[config.mk]
export PLATFORM = asap7
export DESIGN_NAME = passthrough_fifo
export DESIGN_NICKNAME = d
export VERILOG_FILES = /design/src/rtl/passthrough_fifo.sv
export SDC_FILE = /design/constraint.sdc
export NUM_CORES = 1
export LEC_CHECK = 0
export BUFFER_PORTS_ARGS = -buffer_cell BUFx2_ASAP7_75t_R
export CORE_UTILIZATION = 40
export CORNER = BC
export CTS_CLUSTER_DIAMETER = 8
export CTS_CLUSTER_SIZE = 8
export DETAILED_ROUTE_END_ITERATION = 10
export HOLD_SLACK_MARGIN = 3.0
export MAX_ROUTING_LAYER = M5
export PLACE_DENSITY = 0.65
export SETUP_SLACK_MARGIN = 30.0
export SYNTH_ARGS = -nofsm -noshare
export SYNTH_HDL_FRONTEND = slang
export SYNTH_SLANG_ARGS = --single-unit
[constraint.sdc]
# times in ps, capacitances in fF
create_clock -name clock -period 197 [get_ports clock]
set_clock_uncertainty 15 [all_clocks]
set_input_delay 19.7 -clock clock [delete_from_list [all_inputs] [get_ports clock]]
set_output_delay 19.7 -clock clock [all_outputs]
set_load 2 [all_outputs]
[src/rtl/passthrough_fifo.sv]
// passthrough_fifo: buffers the Passthrough byte stream for a valid/ready
// consumer. The upstream side has no backpressure, so bytes arriving while
// the buffer is full (and no read frees a slot) are dropped and counted.
module passthrough_fifo #(
  parameter int WIDTH = 8,
  parameter int DEPTH = 4
) (
  input  logic                     clock,
  input  logic                     reset,
  input  logic                     io_in_valid,
  input  logic [WIDTH-1:0]         io_in_bits,
  output logic                     io_out_valid,
  input  logic                     io_out_ready,
  output logic [WIDTH-1:0]         io_out_bits,
  output logic [$clog2(DEPTH):0]   io_count,
  output logic                     io_full,
  output logic [7:0]               io_dropped
);

  localparam int AW = $clog2(DEPTH);
  localparam logic [AW:0] FULL_LVL = (AW+1)'(DEPTH);

  logic [WIDTH-1:0] mem [DEPTH];
  logic [AW-1:0]    wr_ptr;
  logic [AW-1:0]    rd_ptr;
  logic [AW:0]      count;
  logic [7:0]       dropped;

  logic is_full;
  logic rd_en;
  logic wr_en;
  logic drop_en;

  // Occupancy is tracked explicitly; pointer equality is never used for full/empty.
  // A read frees the head slot in the same edge, so a full buffer still
  // accepts a write when the consumer is taking a byte.
  always_comb begin
    is_full = (count == FULL_LVL);
    rd_en   = (count != '0) && io_out_ready;
    wr_en   = io_in_valid && (!is_full || rd_en);
    drop_en = io_in_valid && is_full && !rd_en;
  end

  // Storage array: load the slot at the write pointer on an accepted write.
  always_ff @(posedge clock or posedge reset) begin
    if (reset) begin
      for (int i = 0; i < DEPTH; i++) begin
        mem[i] <= '0;
      end
    end else if (wr_en) begin
      mem[wr_ptr] <= io_in_bits;
    end
  end

  // Read and write pointers, wrapping naturally modulo DEPTH.
  always_ff @(posedge clock or posedge reset) begin
    if (reset) begin
      wr_ptr <= '0;
      rd_ptr <= '0;
    end else begin
      if (wr_en) begin
        wr_ptr <= wr_ptr + 1'b1;
      end
      if (rd_en) begin
        rd_ptr <= rd_ptr + 1'b1;
      end
    end
  end

  // Occupancy count: count + write - read.
  always_ff @(posedge clock or posedge reset) begin
    if (reset) begin
      count <= '0;
    end else begin
      case ({wr_en, rd_en})
        2'b10:   count <= count + 1'b1;
        2'b01:   count <= count - 1'b1;
        default: count <= count;
      endcase
    end
  end

  // Dropped-byte counter, saturating so it never wraps back to a small value.
  always_ff @(posedge clock or posedge reset) begin
    if (reset) begin
      dropped <= '0;
    end else if (drop_en && (dropped != 8'hFF)) begin
      dropped <= dropped + 8'd1;
    end
  end

  // Outputs are pure functions of registered state.
  always_comb begin
    io_out_valid = (count != '0);
    io_out_bits  = mem[rd_ptr];
    io_count     = count;
    io_full      = is_full;
    io_dropped   = dropped;
  end

endmodule

[asap7_excerpts/config.mk]
# Some lines of asap7/config.mk
# The design's config.mk overrides what is set with ?=.
export DONT_USE_CELLS          = *x1p*_ASAP7* *xp*_ASAP7*
export DONT_USE_CELLS          += SDF* ICG*
export PLACE_DENSITY ?= 0.60
export MIN_ROUTING_LAYER       ?= M2
export MIN_CLK_ROUTING_LAYER   ?= M4
export MAX_ROUTING_LAYER       ?= M7
[asap7_excerpts/tech.lef]
# Some lines of asap7/lef/asap7_tech_1x_201209.lef
LAYER M2
  TYPE ROUTING ;
  DIRECTION HORIZONTAL ;
  WIDTH 0.018 ;
  PITCH 0.045 0.036 ;
END M2
LAYER M3
  TYPE ROUTING ;
  DIRECTION VERTICAL ;
  PITCH 0.036 ;
  WIDTH 0.018 ;
END M3
LAYER M4
  TYPE ROUTING ;
  DIRECTION HORIZONTAL ;
  PITCH 0.048 ;
  WIDTH 0.024 ;
END M4
LAYER M5
  TYPE ROUTING ;
  DIRECTION VERTICAL ;
  PITCH 0.048 ;
  WIDTH 0.024 ;
END M5
LAYER M6
  TYPE ROUTING ;
  DIRECTION HORIZONTAL ;
  PITCH 0.064 ;
  WIDTH 0.032 ;
END M6
LAYER M7
  TYPE ROUTING ;
  DIRECTION VERTICAL ;
  PITCH 0.064 ;
  WIDTH 0.032 ;
  TYPE ROUTING ;
  DIRECTION VERTICAL ;
END M7
# Some lines of asap7/lef/asap7sc7p5t_28_R_1x_220121a.lef
SITE asap7sc7p5t
  CLASS CORE ;
  SIZE 0.054 BY 0.270 ;
END asap7sc7p5t
[asap7_excerpts/setRC.tcl]
# Some lines of asap7/setRC.tcl
# kohm/um and fF/um, for estimates until the routed wires are extracted.
set_layer_rc -layer M2 -resistance 4.62311E-02 -capacitance 1.84542E-01
set_layer_rc -layer M3 -resistance 3.63251E-02 -capacitance 1.53955E-01
set_layer_rc -layer M4 -resistance 2.03083E-02 -capacitance 1.89434E-01
set_layer_rc -layer M5 -resistance 1.93005E-02 -capacitance 1.71593E-01
set_layer_rc -layer M6 -resistance 1.18619E-02 -capacitance 1.76146E-01
set_layer_rc -layer M7 -resistance 1.25311E-02 -capacitance 1.47030E-01
set_wire_rc -signal -resistance 3.23151E-02 -capacitance 1.73323E-01
set_wire_rc -clock -resistance 5.13971E-02 -capacitance 1.44549E-01
[asap7_excerpts/cells.lib]
/* Parts of the Liberty data used for synthesis and timing (excerpt, values as in the source).
   Cells: for some kinds of gate, the type with the most instances after synthesis of the first run.
   Some cells of the worst setup path after synthesis of the first run are included. Delay tables
   are given for some arcs of that path. The other tables are samples, cut to their first index
   points. All files have the units and conditions of the first. Everything else is left out. */
/* asap7/lib/NLDM/asap7sc7p5t_INVBUF_RVT_FF_nldm_220122.lib.gz */
library (asap7sc7p5t_INVBUF_RVT_FF_nldm_211120) {
  delay_model : table_lookup;
  capacitive_load_unit (1,ff);
  leakage_power_unit : "1pW";
  time_unit : "1ps";
  voltage_unit : "1V";
  nom_temperature : 0;
  nom_voltage : 0.77;
  operating_conditions (PVT_0P77V_0C) {
    process : 1;
    temperature : 0;
    voltage : 0.77;
  }
  cell (INVx1_ASAP7_75t_R) {
    area : 0.04374;
    leakage_power () {
      value : 32.6162;
    }
    pin (Y) {
      direction : output;
      function : "!A";
    }
    pin (A) {
      direction : input;
      capacitance : 0.683716;
      rise_capacitance : 0.683678;
      fall_capacitance : 0.683716;
    }
  }
}
/* asap7/lib/NLDM/asap7sc7p5t_OA_RVT_FF_nldm_211120.lib.gz */
library (asap7sc7p5t_OA_RVT_FF_nldm_211120) {
  cell (OA21x2_ASAP7_75t_R) {
    area : 0.10206;
    leakage_power () {
      value : 118.393;
    }
    pin (Y) {
      direction : output;
      function : "(A1 * B) + (A2 * B)";
    }
    pin (A1) {
      direction : input;
      capacitance : 0.618357;
      rise_capacitance : 0.61012;
      fall_capacitance : 0.618357;
    }
    pin (A2) {
      direction : input;
      capacitance : 0.64849;
      rise_capacitance : 0.64849;
      fall_capacitance : 0.648421;
    }
    pin (B) {
      direction : input;
      capacitance : 0.636321;
      rise_capacitance : 0.636321;
      fall_capacitance : 0.629252;
    }
  }
}
/* asap7/lib/NLDM/asap7sc7p5t_SIMPLE_RVT_FF_nldm_211120.lib.gz */
library (asap7sc7p5t_SIMPLE_RVT_FF_nldm_250407) {
  lu_table_template (delay_template_7x7) {
    variable_1 : input_net_transition;
    variable_2 : total_output_net_capacitance;
  }
  cell (AND2x2_ASAP7_75t_R) {
    area : 0.08748;
    pin (Y) {
      direction : output;
      function : "(A * B)";
      timing () {
        related_pin : "B";
        timing_sense : positive_unate;
        timing_type : combinational;
        cell_fall (delay_template_7x7) {
          index_1 ("5, 10, 20, 40, 80, 160, 320");
          index_2 ("1.44, 2.88, 5.76, 11.52, 23.04, 46.08, 92.16");
          values ( \
            "13.9294, 16.1726, 19.993, 26.9498, 40.448, 67.2566, 120.767", \
            "15.5715, 17.8149, 21.6388, 28.6146, 42.1023, 68.8939, 122.448", \
            "18.7696, 20.9977, 24.8384, 31.8057, 45.2973, 72.1149, 125.675", \
            "23.5796, 25.9486, 29.8863, 36.932, 50.426, 77.243, 130.764", \
            "30.38, 32.9329, 37.0757, 44.2087, 57.7727, 84.57, 138.107", \
            "40.1348, 43.0062, 47.404, 54.7516, 68.3536, 95.1079, 148.678", \
            "54.5025, 57.6843, 62.6229, 70.5026, 84.3015, 110.899, 164.382" \
          );
        }
      }
    }
    pin (A) {
      direction : input;
      capacitance : 0.565527;
      rise_capacitance : 0.565527;
      fall_capacitance : 0.554236;
    }
    pin (B) {
      direction : input;
      capacitance : 0.577011;
      rise_capacitance : 0.576139;
      fall_capacitance : 0.577011;
    }
  }
  cell (OR5x1_ASAP7_75t_R) {
    area : 0.11664;
    pin (Y) {
      direction : output;
      function : "(A) + (B) + (C) + (D) + (E)";
      timing () {
        related_pin : "C";
        timing_sense : positive_unate;
        timing_type : combinational;
        cell_fall (delay_template_7x7) {
          index_1 ("5, 10, 20, 40, 80, 160, 320");
          index_2 ("0.72, 1.44, 2.88, 5.76, 11.52, 23.04, 46.08");
          values ( \
            "29.7342, 32.9143, 38.0693, 46.563, 61.2939, 88.5743, 141.993", \
            "30.6795, 33.8577, 39.0094, 47.5047, 62.2355, 89.54, 142.947", \
            "32.4741, 35.6496, 40.7989, 49.2955, 64.0319, 91.3211, 144.733", \
            "35.7405, 38.9704, 44.1566, 52.6885, 67.4474, 94.7496, 148.139", \
            "40.6715, 43.9765, 49.3429, 58.0988, 73.124, 100.549, 154.001", \
            "48.8954, 52.3934, 57.9426, 66.8773, 82.0493, 109.69, 163.447", \
            "62.9215, 66.7393, 72.7266, 82.1166, 97.534, 125.382, 179.063" \
          );
        }
      }
    }
    pin (A) {
      direction : input;
      capacitance : 0.56734;
      rise_capacitance : 0.56734;
      fall_capacitance : 0.565436;
    }
    pin (B) {
      direction : input;
      capacitance : 0.522478;
      rise_capacitance : 0.511084;
      fall_capacitance : 0.522478;
    }
    pin (C) {
      direction : input;
      capacitance : 0.520474;
      rise_capacitance : 0.508527;
      fall_capacitance : 0.520474;
    }
    pin (D) {
      direction : input;
      capacitance : 0.52088;
      rise_capacitance : 0.508005;
      fall_capacitance : 0.52088;
    }
    pin (E) {
      direction : input;
      capacitance : 0.561649;
      rise_capacitance : 0.547954;
      fall_capacitance : 0.561649;
    }
  }
}
/* asap7/lib/NLDM/asap7sc7p5t_SEQ_RVT_FF_nldm_220123.lib */
library (asap7sc7p5t_SEQ_RVT_FF_nldm_220123) {
  power_lut_template (passive_power_template_7x1) {
    variable_1 : input_transition_time;
  }
  cell (DFFASRHQNx1_ASAP7_75t_R) {
    area : 0.37908;
    leakage_power () {
      value : 190.671;
    }
    pin (QN) {
      direction : output;
      function : "IQN";
    }
    pin (CLK) {
      direction : input;
      capacitance : 0.503152;
      rise_capacitance : 0.503152;
      fall_capacitance : 0.502958;
      internal_power () {
        when : "(!D * !RESETN * !SETN * !QN)";
        rise_power (passive_power_template_7x1) {
          index_1 ("5, 10");
          values ( \
            "0.3345, 0.32966" \
          );
        }
      }
    }
    pin (D) {
      direction : input;
      capacitance : 0.623429;
      rise_capacitance : 0.623429;
      fall_capacitance : 0.620511;
    }
    pin (RESETN) {
      direction : input;
      capacitance : 0.802909;
      rise_capacitance : 0.802909;
      fall_capacitance : 0.800303;
    }
    pin (SETN) {
      direction : input;
      capacitance : 1.16446;
      rise_capacitance : 1.16211;
      fall_capacitance : 1.16446;
    }
    ff (IQN,IQNN) {
      clear : "!SETN";
      clocked_on : "CLK";
      next_state : "!D";
      preset : "!RESETN";
    }
  }
}
-- Word level (Yosys, flattened, before mapping)
Index checks and enable logic that the tools add are counted.
- register bits: 47
- input port bits: 12
- output and inout bits: 21
- word-level logic and storage cells: 40
- add/subtract/negate cells: 5
- order comparisons: 3
- equal/unequal tests: 4
- mux-type cells: 7
- bitwise logic cells: 2
- reduce and logical (&&, ||, !) cells: 11
- operators with widths (operator ; number):
    bitwise mux 32 bit ; 1
    two-way mux 8 bit ; 3
    binary-select mux 8 bit (select 2 bit) ; 1
    demux 8 bit (select 2 bit) ; 1
    adder 8 x 1 -> 8 bit (second input constant) ; 1
    inequality test 8 bit (second input constant) ; 1
    greater-or-equal comparator 3 bit (second input constant) ; 2
    logical AND 1 bit ; 6
    NOT 2 -> 3 bit ; 2
    case mux 3 bit (2 select lines) ; 1
    adder 2 x 1 -> 2 bit (second input constant) ; 2
    adder 3 x 1 -> 3 bit (second input constant) ; 1
    == test 3 bit (second input constant) ; 1
    < comparator 3 x 1 -> 1 bit (second input constant) ; 1
    nonzero test 3 bit ; 1
    subtractor 3 x 1 -> 3 bit (second input constant) ; 1
    == test 2 x 1 -> 1 bit (second input constant) ; 1
    == test 2 bit (second input constant) ; 1
    logical NOT 1 bit ; 2
    nonzero test 2 bit ; 1
    logical OR 1 bit ; 1

-- Logic depth before layout (Yosys ltp)
Gate-level depths: netlist of the first run.
- depth after elaboration: 6
- mapped depth: 7
- gate-level depth less buffers: 4

-- Worst setup path before layout of the first run
Ideal clock, no wire load.
- path type: register to register
- start point: register dropped[2] (netlist: io_dropped[2])
- end point: register dropped[3] (netlist: io_dropped[3])
- setup time: 15.3 ps
- arrival time: 151.9 ps
- required time: 166.7 ps
- setup slack: 14.8 ps
- stages on the path, launching flop included: 5
- path buffers: 0
- clock period less this slack: 182.2 ps
- path through: DFFASRHQNx1 > OR5x1 > OR4x1 > AND2x2 > AOI22x1
- cells in the longest elaborated chain, start to end: 2
- elaborated cells on any way between the ends: 3
- those cells by class: add/sub: 1; eq/ne: 1; reduce/logical: 1
- RTL lines (element ; line ; RTL):
    from (decl) ; 27 ; logic [7:0] dropped;
    from (signal assigned) ; 88 ; dropped <= dropped + 8'd1;
    parallel branches: the longest is 2 deep, another holds adder 8 x 1 -> 8 bit ; - ;
Several ways; the timed one is not identified.
A chain may end at the register's enable or synchronous reset.

-- Final worst setup path of the first run
- start point: register rd_ptr[0]
- end point: output io_out_bits[2]
- cells in the longest elaborated chain, start to end: 4
- RTL lines (element ; line ; RTL):
    from (decl) ; 25 ; logic [AW-1:0] rd_ptr;
    from (signal assigned) ; 65 ; rd_ptr <= rd_ptr + 1'b1;
    NOT 2 -> 3 bit (implied by the code) ; 95 ; io_out_bits = mem[rd_ptr];
    binary-select mux 8 bit (select 2 bit) ; 95 ;
    two-way mux 8 bit (implied by the code) (2 in a row) ; 95 ;
    to (decl) ; 14 ; output logic [WIDTH-1:0] io_out_bits,
No other way between the ends. The select of a mux whose other input is x is not followed.

-- The excerpt's cells in the synthesized netlist of the first run
- instances and area (library cell ; number ; total area (µm²)):
    DFFASRHQNx1 ; 47 ; 17.817
    INVx1 ; 46 ; 2.012
    OA21x2 ; 35 ; 3.572
    OR5x1 ; 3 ; 0.350
    AND2x2 ; 2 ; 0.175
    other types (27) ; 149 ; 15.163
    all cells ; 282 ; 39.089

-- Slew, load and delay along the worst setup path after synthesis of the first run
Ideal clock, no wire load.
- path type: register to register
- launch clock arrival: 0.0 ps
- arc by arc (library cell ; pins ; edge in and out ; input slew (ps) ; fanout ; load capacitance (fF) ; arc delay (ps) ; arrival at the output (ps)):
    DFFASRHQNx1 ; CLK to QN ; rise to fall ; 0.0 ; 5 ; 4.11 ; 49.3 ; 49.3
    OR5x1 ; C to Y ; fall to fall ; 32.7 ; 3 ; 2.30 ; 40.8 ; 90.2
    OR4x1 ; D to Y ; fall to fall ; 20.0 ; 3 ; 1.83 ; 31.9 ; 122.1
    AND2x2 ; B to Y ; fall to fall ; 16.0 ; 2 ; 3.03 ; 19.9 ; 142.0
    AOI22x1 ; A2 to Y ; fall to rise ; 11.2 ; 1 ; 0.62 ; 9.9 ; 151.9
- arrival time: 151.9 ps
- required time: 166.7 ps
- setup slack: 14.8 ps

==> flow_summary.ini, run 1 <==
[cells_and_area]
drive_gt1_share_pct = 42.14
fill_cells = 514
nets = 431
diodes = 0
syn_to_final_growth_pct = 32.49

[critical_path]
crit_slowest_cell = DFFASRHQNx1
crit_top_cell = AO21x1
cp.arrival_ps = 192
slowest_delay_ps = 55
path_delay_family = flip-flops
end_kind = primary output
r2r_end = mem[1]
start_kind = flop
path_max_fanout = 16
path_class = reg -> out
r2r_slack_ps = 6
crit_chain = BUFx10 > NOR2x1 > AO21x1 > AO21x1 > BUFx3
cp.required_ps = 162
critPathBufInv = 2
r2r-start = io_count[0]
worst-r2r-cell-count = 5

[route]
ant_nets = 0
viasPerCell = 6.128
finalWirelength_um = 833
route.m4.wl_um = 64
drtIter0Drc = 47
drtPass1Iterations = 4
drc_errors = 0
route.m3.wl_um = 441
routedWlPerCell_um = 1.693
wl_m2_um = 313
top_layer = M5
vias = 3015

[synth]
synth_seq_cells = 47
ys_async_sr_fraction_pct = 100.0
synth_comb_area_leader = compound AO/OA/AOI/OAI gates
ys_types = 32
synthCells = 282
syn-cell-area_um2 = 39.09
synthAdderAreaFrac_pct = 0
synth_simple_gate_area_share_pct = 17.87
yosysSeqAreaShare_pct = 45.58
synth_compound_area_share_pct = 21.75
yosysWarnings = 1
postSynthAreaPerCell_um2 = 0.1386
ys.flop_type = DFFASRHQNx1
synthXorXnorAreaFrac_pct = 3.021

[clock_network]
cts_made_buffers = 5
cts.clk_slew.worst_paths_ps = 32
cts_tree = done
cts_root_buffer = BUFx2
cts_buffer_depth = 2
clkLatencyLatePin_ps = 41
htree_levels = 2
cts.sinks = 47

[timing]
holdWs_ps = 3.834
timing.final.crit_share_pct = 115.2
finalHoldViolations = 0
worst_slew_pin_slew_ps = 61.48
setup_viol = 8
setup_slack_ps = -30.04
max_slew_margin_pct = 80.79
post-route-min-period_ps = 227.0
slew_violations = 0
rsz0062_at_grt = yes
fmax_mhz = 4405

[power_and_ir_drop]
internal_power_w = 0.001440
power.total_w = 0.002238
p_clk_share_pct = 9.0
netSwitchingPower_w = 0.0007976
seq_power_share_pct = 31.7
switching_share_pct = 35.64
p_comb_share_pct = 59.3
powerDensity_mw_per_mm2 = 43210
ir_worst_vdd_v = 0.01154
p_leak_nw = 28.70

[floorplanning]
dieArea_um2 = 141.3
core_area_um2 = 95.53
start_util_pct = 40.92
die_x_um = 11.89
num_rows = 36
ios = 33
die_h_um = 11.89

[placed_design]
place.port_buffers = 32
routabilityCongestion = 0.5509
hpwlAfterDp_um = 542.7

[grt]
grt_overflow = 0
grt_max_degree = 33
grt_pass1_wl_um = 1303
grt_pass1_vias = 2822
grtUsageTotal_pct = 9.429

[worst_hold_path]
hold_end = mem[4]
hp-start = io_in_bits[4]
hold_path.class = in -> reg
holdPathStages = 4

[status]
violations = negative setup slack
status = finished with violations

[flow_run]
drv_cap = 0
[through the flow]
step           std cells  setup TNS (ps)  cell area, µm²  setup WS (ps)  util [%]
2_1_floorplan        328               0           41.14          15.50         -
3_3_place_gp         431               0           45.10          10.72     47.21
3_5_place_dp         431               0           45.10          10.19     47.21
4_1_cts              479          -186.3           50.36         -24.52     52.72
5_1_grt              492          -267.0           51.79         -34.80     54.21
6_report             492          -224.0           51.79         -30.04     54.21
[power by group through the flow]
stage / sequential (W) / clock (W) / combinational (W)
2_1_floorplan: 0.000719 / 0 / 0.000915
3_5_place_dp: 0.000726 / 0 / 0.00111
5_1_grt: 0.000719 / 0.000212 / 0.00138
3_3_place_gp: 0.000723 / 0 / 0.00110
6_report: 0.000710 / 0.000202 / 0.00133
4_1_cts: 0.000708 / 0.000203 / 0.00126
[synth_stat cells (3+ instances only)]
library cell,number,share of area (%)
AND4x1,4,1.0
XNOR2x1,4,1.8
AO21x1,34,7.6
BUFx6f,6,2.2
OA21x2,35,9.1
OAI21x1,3,0.90
INVx1,46,5.1
AND3x1,10,2.2
OA211x2,9,2.7
DFFASRHQNx1,47,46
BUFx2,10,1.9
NOR2x1,13,2.9
OR5x1,3,0.90
OR3x1,21,4.7
OR4x1,4,1.0
NAND2x1,9,2.0
[final cells by class]
| type | instances | area, µm² | area share, % |
|---|---|---|---|
| tie cells | 47 | 2.056 | 3.970 |
| repair buffers | 102 | 9.360 | 18.07 |
| inverters | 50 | 2.508 | 4.842 |
| clock buffers | 8 | 0.7873 | 1.520 |
| flip-flops and latches | 47 | 17.82 | 34.40 |
| multi-input cells | 166 | 17.16 | 33.14 |
| well taps | 72 | 2.100 | 4.054 |
[worst max-delay path by stage]
stage | start | to | slack, ps | cells past startpoint
2_1_floorplan | io_dropped[0] | io_dropped[3] | 16 | 4
3_3_place_gp | io_count[1] | io_dropped[2] | 11 | 4
3_5_place_dp | io_count[1] | io_dropped[2] | 10 | 4
4_1_cts | rd_ptr[0] | io_out_bits[5] | -25 | 5
5_1_grt | rd_ptr[0] | io_out_bits[3] | -35 | 5
6_report | rd_ptr[0] | io_out_bits[2] | -30 | 5
[kinds of logic after synthesis]
| family | Yosys count |
|---|---|
| compound gates | 85 |
| xor+xnor | 7 |
| buf+inv | 68 |
| flops | 47 |
| other cells | 1 |
| simple gates | 74 |
[metal layers]
layer / vias to the layer above / GRT usage, %
M3: 162 / 16.21
M6: 0 / -
M7: - / -
M5: 0 / 1.468
M1: 1156 / -
M4: 16 / 1.677
M2: 1681 / 15.60
[placed cells by master (no fill, tap or decap), types with 2 or more instances in the layout]
cell type | netlist | routed
AND4x1 | 4 | 3
INVx1 | 46 | 43
BUFx8 | 0 | 2
AND3x1 | 10 | 8
INVx5 | 1 | 2
NAND2x2 | 2 | 2
BUFx2 | 10 | 45
BUFx6f | 6 | 15
DFFASRHQNx1 | 47 | 47
AND3x4 | 0 | 2
OR4x1 | 4 | 3
TIEHIx1 | 1 | 47
OR3x1 | 21 | 21
XNOR2x1 | 4 | 4
OA211x2 | 9 | 9
NOR2x1 | 13 | 13
OR5x1 | 3 | 3
NOR2x2 | 2 | 2
INVx2 | 0 | 2
AO21x1 | 34 | 34
NAND2x1 | 9 | 9
INVx6 | 2 | 2
OAI21x1 | 3 | 3
OA21x2 | 35 | 35
XNOR2x2 | 2 | 2
BUFx3 | 0 | 46
AOI21x1 | 2 | 2
[sequential cells by signal, summed over array words and instances, names as in the netlist]
register / flops
mem: 32
io_dropped: 8
io_count: 3
rd_ptr: 2
wr_ptr: 2
[worst register-to-register path, stage by stage (launching register included)]
cell and delay, ps:
DFFASRHQNx1 56, BUFx3 23, AND4x2 37, BUFx6f 20, OR3x1 12, OA21x2 15
[timing repair]
item,4_1_cts,5_1_grt
setup buffers,14,11
hold endpoints to repair,45,1
setup endpoints to repair,57,66
pin swaps,34,16
gates resized for setup,38,11
gates cloned,3,1
hold buffers,23,1
No activity file was read; power rests on OpenSTA's default activity.
==> run 2: changes to the inputs <==
CORE_MARGIN = 2.5   (was not set)
==> flow_summary.ini, run 2 (synthesized netlist as in run 1, its figures left out) <==
[power_and_ir_drop]
powerDensity_mw_per_mm2 = 44210
p_clk_share_pct = 9.3
p_leak_nw = 29.47
seq_power_share_pct = 30.4
internal_power_w = 0.001508
switching_share_pct = 35.20
p_comb_share_pct = 60.3
ir_worst_vdd_v = 0.01086
netSwitchingPower_w = 0.0008190

[clock_network]
cts_tree = done
cts.clk_slew.worst_paths_ps = 32
cts_buffer_depth = 2
cts_root_buffer = BUFx2
clkLatencyLatePin_ps = 42
cts_made_buffers = 5
htree_levels = 2
cts.sinks = 47

[route]
routedWlPerCell_um = 1.772
viasPerCell = 6.004
drc_errors = 0
top_layer = M5
drtIter0Drc = 99
drtPass1Iterations = 2
finalWirelength_um = 879
wl_m2_um = 327
route.m3.wl_um = 453
vias = 2978
ant_nets = 0
route.m4.wl_um = 82

[grt]
grt_pass1_wl_um = 1384
grt_pass1_vias = 2690
grt_overflow = 0
grt_max_degree = 48
grtUsageTotal_pct = 6.123

[critical_path]
worst-r2r-cell-count = 7
path_max_fanout = 30
cp.arrival_ps = 191
end_kind = primary output
r2r-start = io_count[2]
start_kind = flop
cp-startpoint = rd_ptr[0]
cp.required_ps = 162
path_class = reg -> out

[timing]
finalHoldViolations = 0
setup_viol = 8
setup_slack_ps = -28.56
holdWs_ps = 4.305
rsz0062_at_grt = yes
post-route-min-period_ps = 225.6
tns_ps = -210.8
timing.final.crit_share_pct = 114.5
fmax_mhz = 4433
worst_slew_pin_slew_ps = 112.9
max_slew_margin_pct = 64.72
slew_violations = 0

[status]
status = finished with violations
violations = negative setup slack

[worst_hold_path]
hp-start = io_in_bits[2]
hold_path.class = in -> reg
holdPathStages = 4

[flow_run]
drv_cap = 0

[floorplanning]
die_x_um = 14.89
core_area_um2 = 92.87
num_rows = 35
die_h_um = 14.89
start_util_pct = 42.09
dieArea_um2 = 221.6
ios = 33

[placed_design]
hpwlAfterDp_um = 574.5
placed_cell_area_um2 = 44.98
place.port_buffers = 32
routabilityCongestion = 0.5709

[cells_and_area]
multiInputGateArea_um2 = 17.22
design_area_um2 = 52.63
largest_reg_flops = 32
nets = 437
final_util_pct = 56.67
diodes = 0
drive_gt1_share_pct = 43.66
fill_cells = 517
seq_area_um2 = 17.82
syn_to_final_growth_pct = 34.65
max_flop_register = mem
final_cell_mix = 47 x BUFx2, 47 x DFFASRHQNx1, 47 x TIEHIx1
## run 2: per-layer routing
layer	up-vias	track usage [%]
M7	-	-
M6	0	-
M5	0	0.8897
M4	18	2.098
M3	138	9.557
M2	1653	10.24
M1	1169	-
## run 2: metrics by stage
stage	std cells	worst slack (ps)	total power (W)
after floorplan	328	15.50	0.001634
after global placement	429	9.471	0.001837
after detailed placement	429	8.431	0.001847
after CTS	479	-25.54	0.002229
after global routing	496	-39.04	0.002415
final	496	-28.56	0.002327
## run 2: area by class of cell
cell class / count / share of cell area [%]
tap: 70 / 3.878
clock buffer: 7 / 1.468
tie: 47 / 3.906
clock inverter: 1 / 0.1385
inverter: 50 / 4.820
timing repair buffer: 108 / 19.22
sequential: 47 / 33.85
multi-input combinational: 166 / 32.71
## run 2: power groups by stage
stage	clock, W	combinational (W)	sequential, W
after floorplan	0	0.000915	0.000719
after global placement	0	0.00111	0.000724
after detailed placement	0	0.00112	0.000727
after CTS	0.000217	0.00130	0.000709
after global routing	0.000228	0.00147	0.000718
final	0.000216	0.00140	0.000708
## run 2: timing repair
| action | 4_1_cts | 5_1_grt |
|---|---|---|
| gates resized for setup | 41 | 19 |
| hold endpoints to repair | 81 | 14 |
| gates cloned | 3 | 0 |
| hold buffers | 21 | 5 |
| pin swaps | 25 | 21 |
| setup buffers | 18 | 12 |
| setup endpoints to repair | 58 | 66 |
## run 2: path summary, 6_finish.rpt
check,endpoint,slack (ps)
worst max register to register,rd_ptr[1],8
min in group asynchronous,io_dropped[3],12
max in group asynchronous,mem[9],122
worst max-delay path,io_out_bits[5],-29
worst min-delay path,mem[18],4
worst min register to register,wr_ptr[1],30
## run 2: worst max-delay path, cell delays in order, from the launching register on
cell         delay (ps)
DFFASRHQNx1          50
BUFx10               23
NAND2x2               7
OA211x2              25
AO21x1               17
BUFx3                14
==> run 3: changes to the inputs <==
PLACE_DENSITY = not set   (was 0.65)
==> flow_summary.ini, run 3 (synthesized netlist as in run 1, its figures left out) <==
[status]
status = finished with violations
violations = negative setup slack

[cells_and_area]
nets = 443
multiInputGateArea_um2 = 17.25
final_common_cell = BUFx2
syn_to_final_growth_pct = 36.22
drive_gt1_share_pct = 44.91
largest_reg_flops = 32
seq_area_um2 = 17.82
max_flop_register = mem
diodes = 0
final_cell_mix = 49 x BUFx2, 47 x DFFASRHQNx1, 47 x TIEHIx1, 47 x BUFx3, 40 x INVx1
fill_cells = 521

[clock_network]
cts.sinks = 47
cts_buffer_depth = 2
cts.clk_slew.worst_paths_ps = 32
cts_made_buffers = 5
cts_root_buffer = BUFx2
htree_levels = 2
clkLatencyLatePin_ps = 42
cts_tree = done

[floorplanning]
num_rows = 35
die_x_um = 14.89
die_h_um = 14.89
core_area_um2 = 92.87
ios = 33
dieArea_um2 = 221.6
start_util_pct = 42.09

[power_and_ir_drop]
switching_share_pct = 35.55
powerDensity_mw_per_mm2 = 44080
seq_power_share_pct = 30.2
p_comb_share_pct = 61.1
netSwitchingPower_w = 0.0008344
power.total_w = 0.002347
p_leak_nw = 29.85
p_clk_share_pct = 8.7
internal_power_w = 0.001512
ir_worst_vdd_v = 0.01144

[critical_path]
r2r_end = mem[5]
r2r-start = io_count[0]
cp.required_ps = 162
start_kind = flop
cp.arrival_ps = 190
worst-r2r-cell-count = 5
end_kind = primary output
r2r_slack_ps = 5
path_class = reg -> out
path_max_fanout = 4

[timing]
finalHoldViolations = 0
setup_viol = 9
tns_ps = -213.8
timing.final.crit_share_pct = 114.1
holdWs_ps = 7.181
post-route-min-period_ps = 224.9
slew_violations = 0
setup_slack_ps = -27.86
worst_slew_pin_slew_ps = 125.3
rsz0062_at_grt = yes
fmax_mhz = 4447
max_slew_margin_pct = 60.85

[route]
routedWlPerCell_um = 1.869
drtIter0Drc = 61
drc_errors = 0
drtPass1Iterations = 3
ant_nets = 0
viasPerCell = 6.205
vias = 3115
finalWirelength_um = 938

[grt]
grt_max_degree = 48
grt_pass1_vias = 2802
grt_pass1_wl_um = 1428
grt_overflow = 0
grtUsageTotal_pct = 6.321

[placed_design]
routabilityCongestion = 0.5715
pre_cts_slack_ps = 9.725
place.port_buffers = 32
hpwlAfterDp_um = 573.9

[worst_hold_path]
hold_path.class = in -> async

[flow_run]
drv_cap = 0
-- run 3: metal layers --
layer	global-route usage, %	wire [µm]	share of wire (%)	up-vias
M7	-	0	0	-
M2	11.01	360	38	1726
M6	-	0	0	0
M3	9.624	457	49	188
M1	-	-	-	1182
M5	1.014	18	1.9	0
M4	1.888	102	11	19
-- run 3: metrics by stage --
| step | area, µm² | util [%] | std cells |
|---|---|---|---|
| CTS | 51.19 | 55.12 | 486 |
| detailed placement | 44.89 | 48.34 | 428 |
| global placement | 44.89 | 48.34 | 428 |
| floorplan | 41.14 | - | 328 |
| finish | 53.25 | 57.33 | 502 |
| global route | 53.25 | 57.33 | 502 |
-- run 3: what timing repair did --
action                                 in CTS  in global routing
setup endpoints to repair                  59                 66
endpoints found under the hold margin      82                  1
resized for setup                          50                 17
setup buffers                              19                 12
hold buffers                               28                  1
pin swaps                                  33                 16
gates cloned                                3                  3
-- run 3: worst max-delay path by stage --
stage	from	to	slack, ps	depth (start not counted)
after global routing	rd_ptr[0]	io_out_bits[2]	-35	6
after CTS	rd_ptr[0]	io_out_bits[4]	-23	5
after floorplan	io_dropped[0]	io_dropped[3]	16	4
after global placement	io_count[1]	io_dropped[2]	11	4
final	rd_ptr[0]	io_out_bits[2]	-28	6
after detailed placement	io_count[1]	io_dropped[2]	10	4
-- run 3: power groups by stage --
stage	clock network (W)	registers, W	logic, W
after global placement	0	0.000724	0.00111
after global routing	0.000215	0.000721	0.00150
after CTS	0.000208	0.000708	0.00133
after detailed placement	0	0.000725	0.00112
final	0.000204	0.000709	0.00143
after floorplan	0	0.000719	0.000915
-- run 3: layout make-up --
class                      count  share of cell area (%)
inverter                      50                   4.792
timing repair buffer         114                   20.15
tap                           70                   3.834
clock inverter                 1                  0.1643
tie                           47                   3.861
multi-input combinational    166                   32.39
clock buffer                   7                   1.342
sequential                    47                   33.46
-- run 3: critical path, cell delays in order, from the launching register on --
cell and delay (ps):
DFFASRHQNx1 52, BUFx6f 17, BUFx6f 14, NAND2x1 6, OA211x2 25, AO21x1 17
BUFx3 14
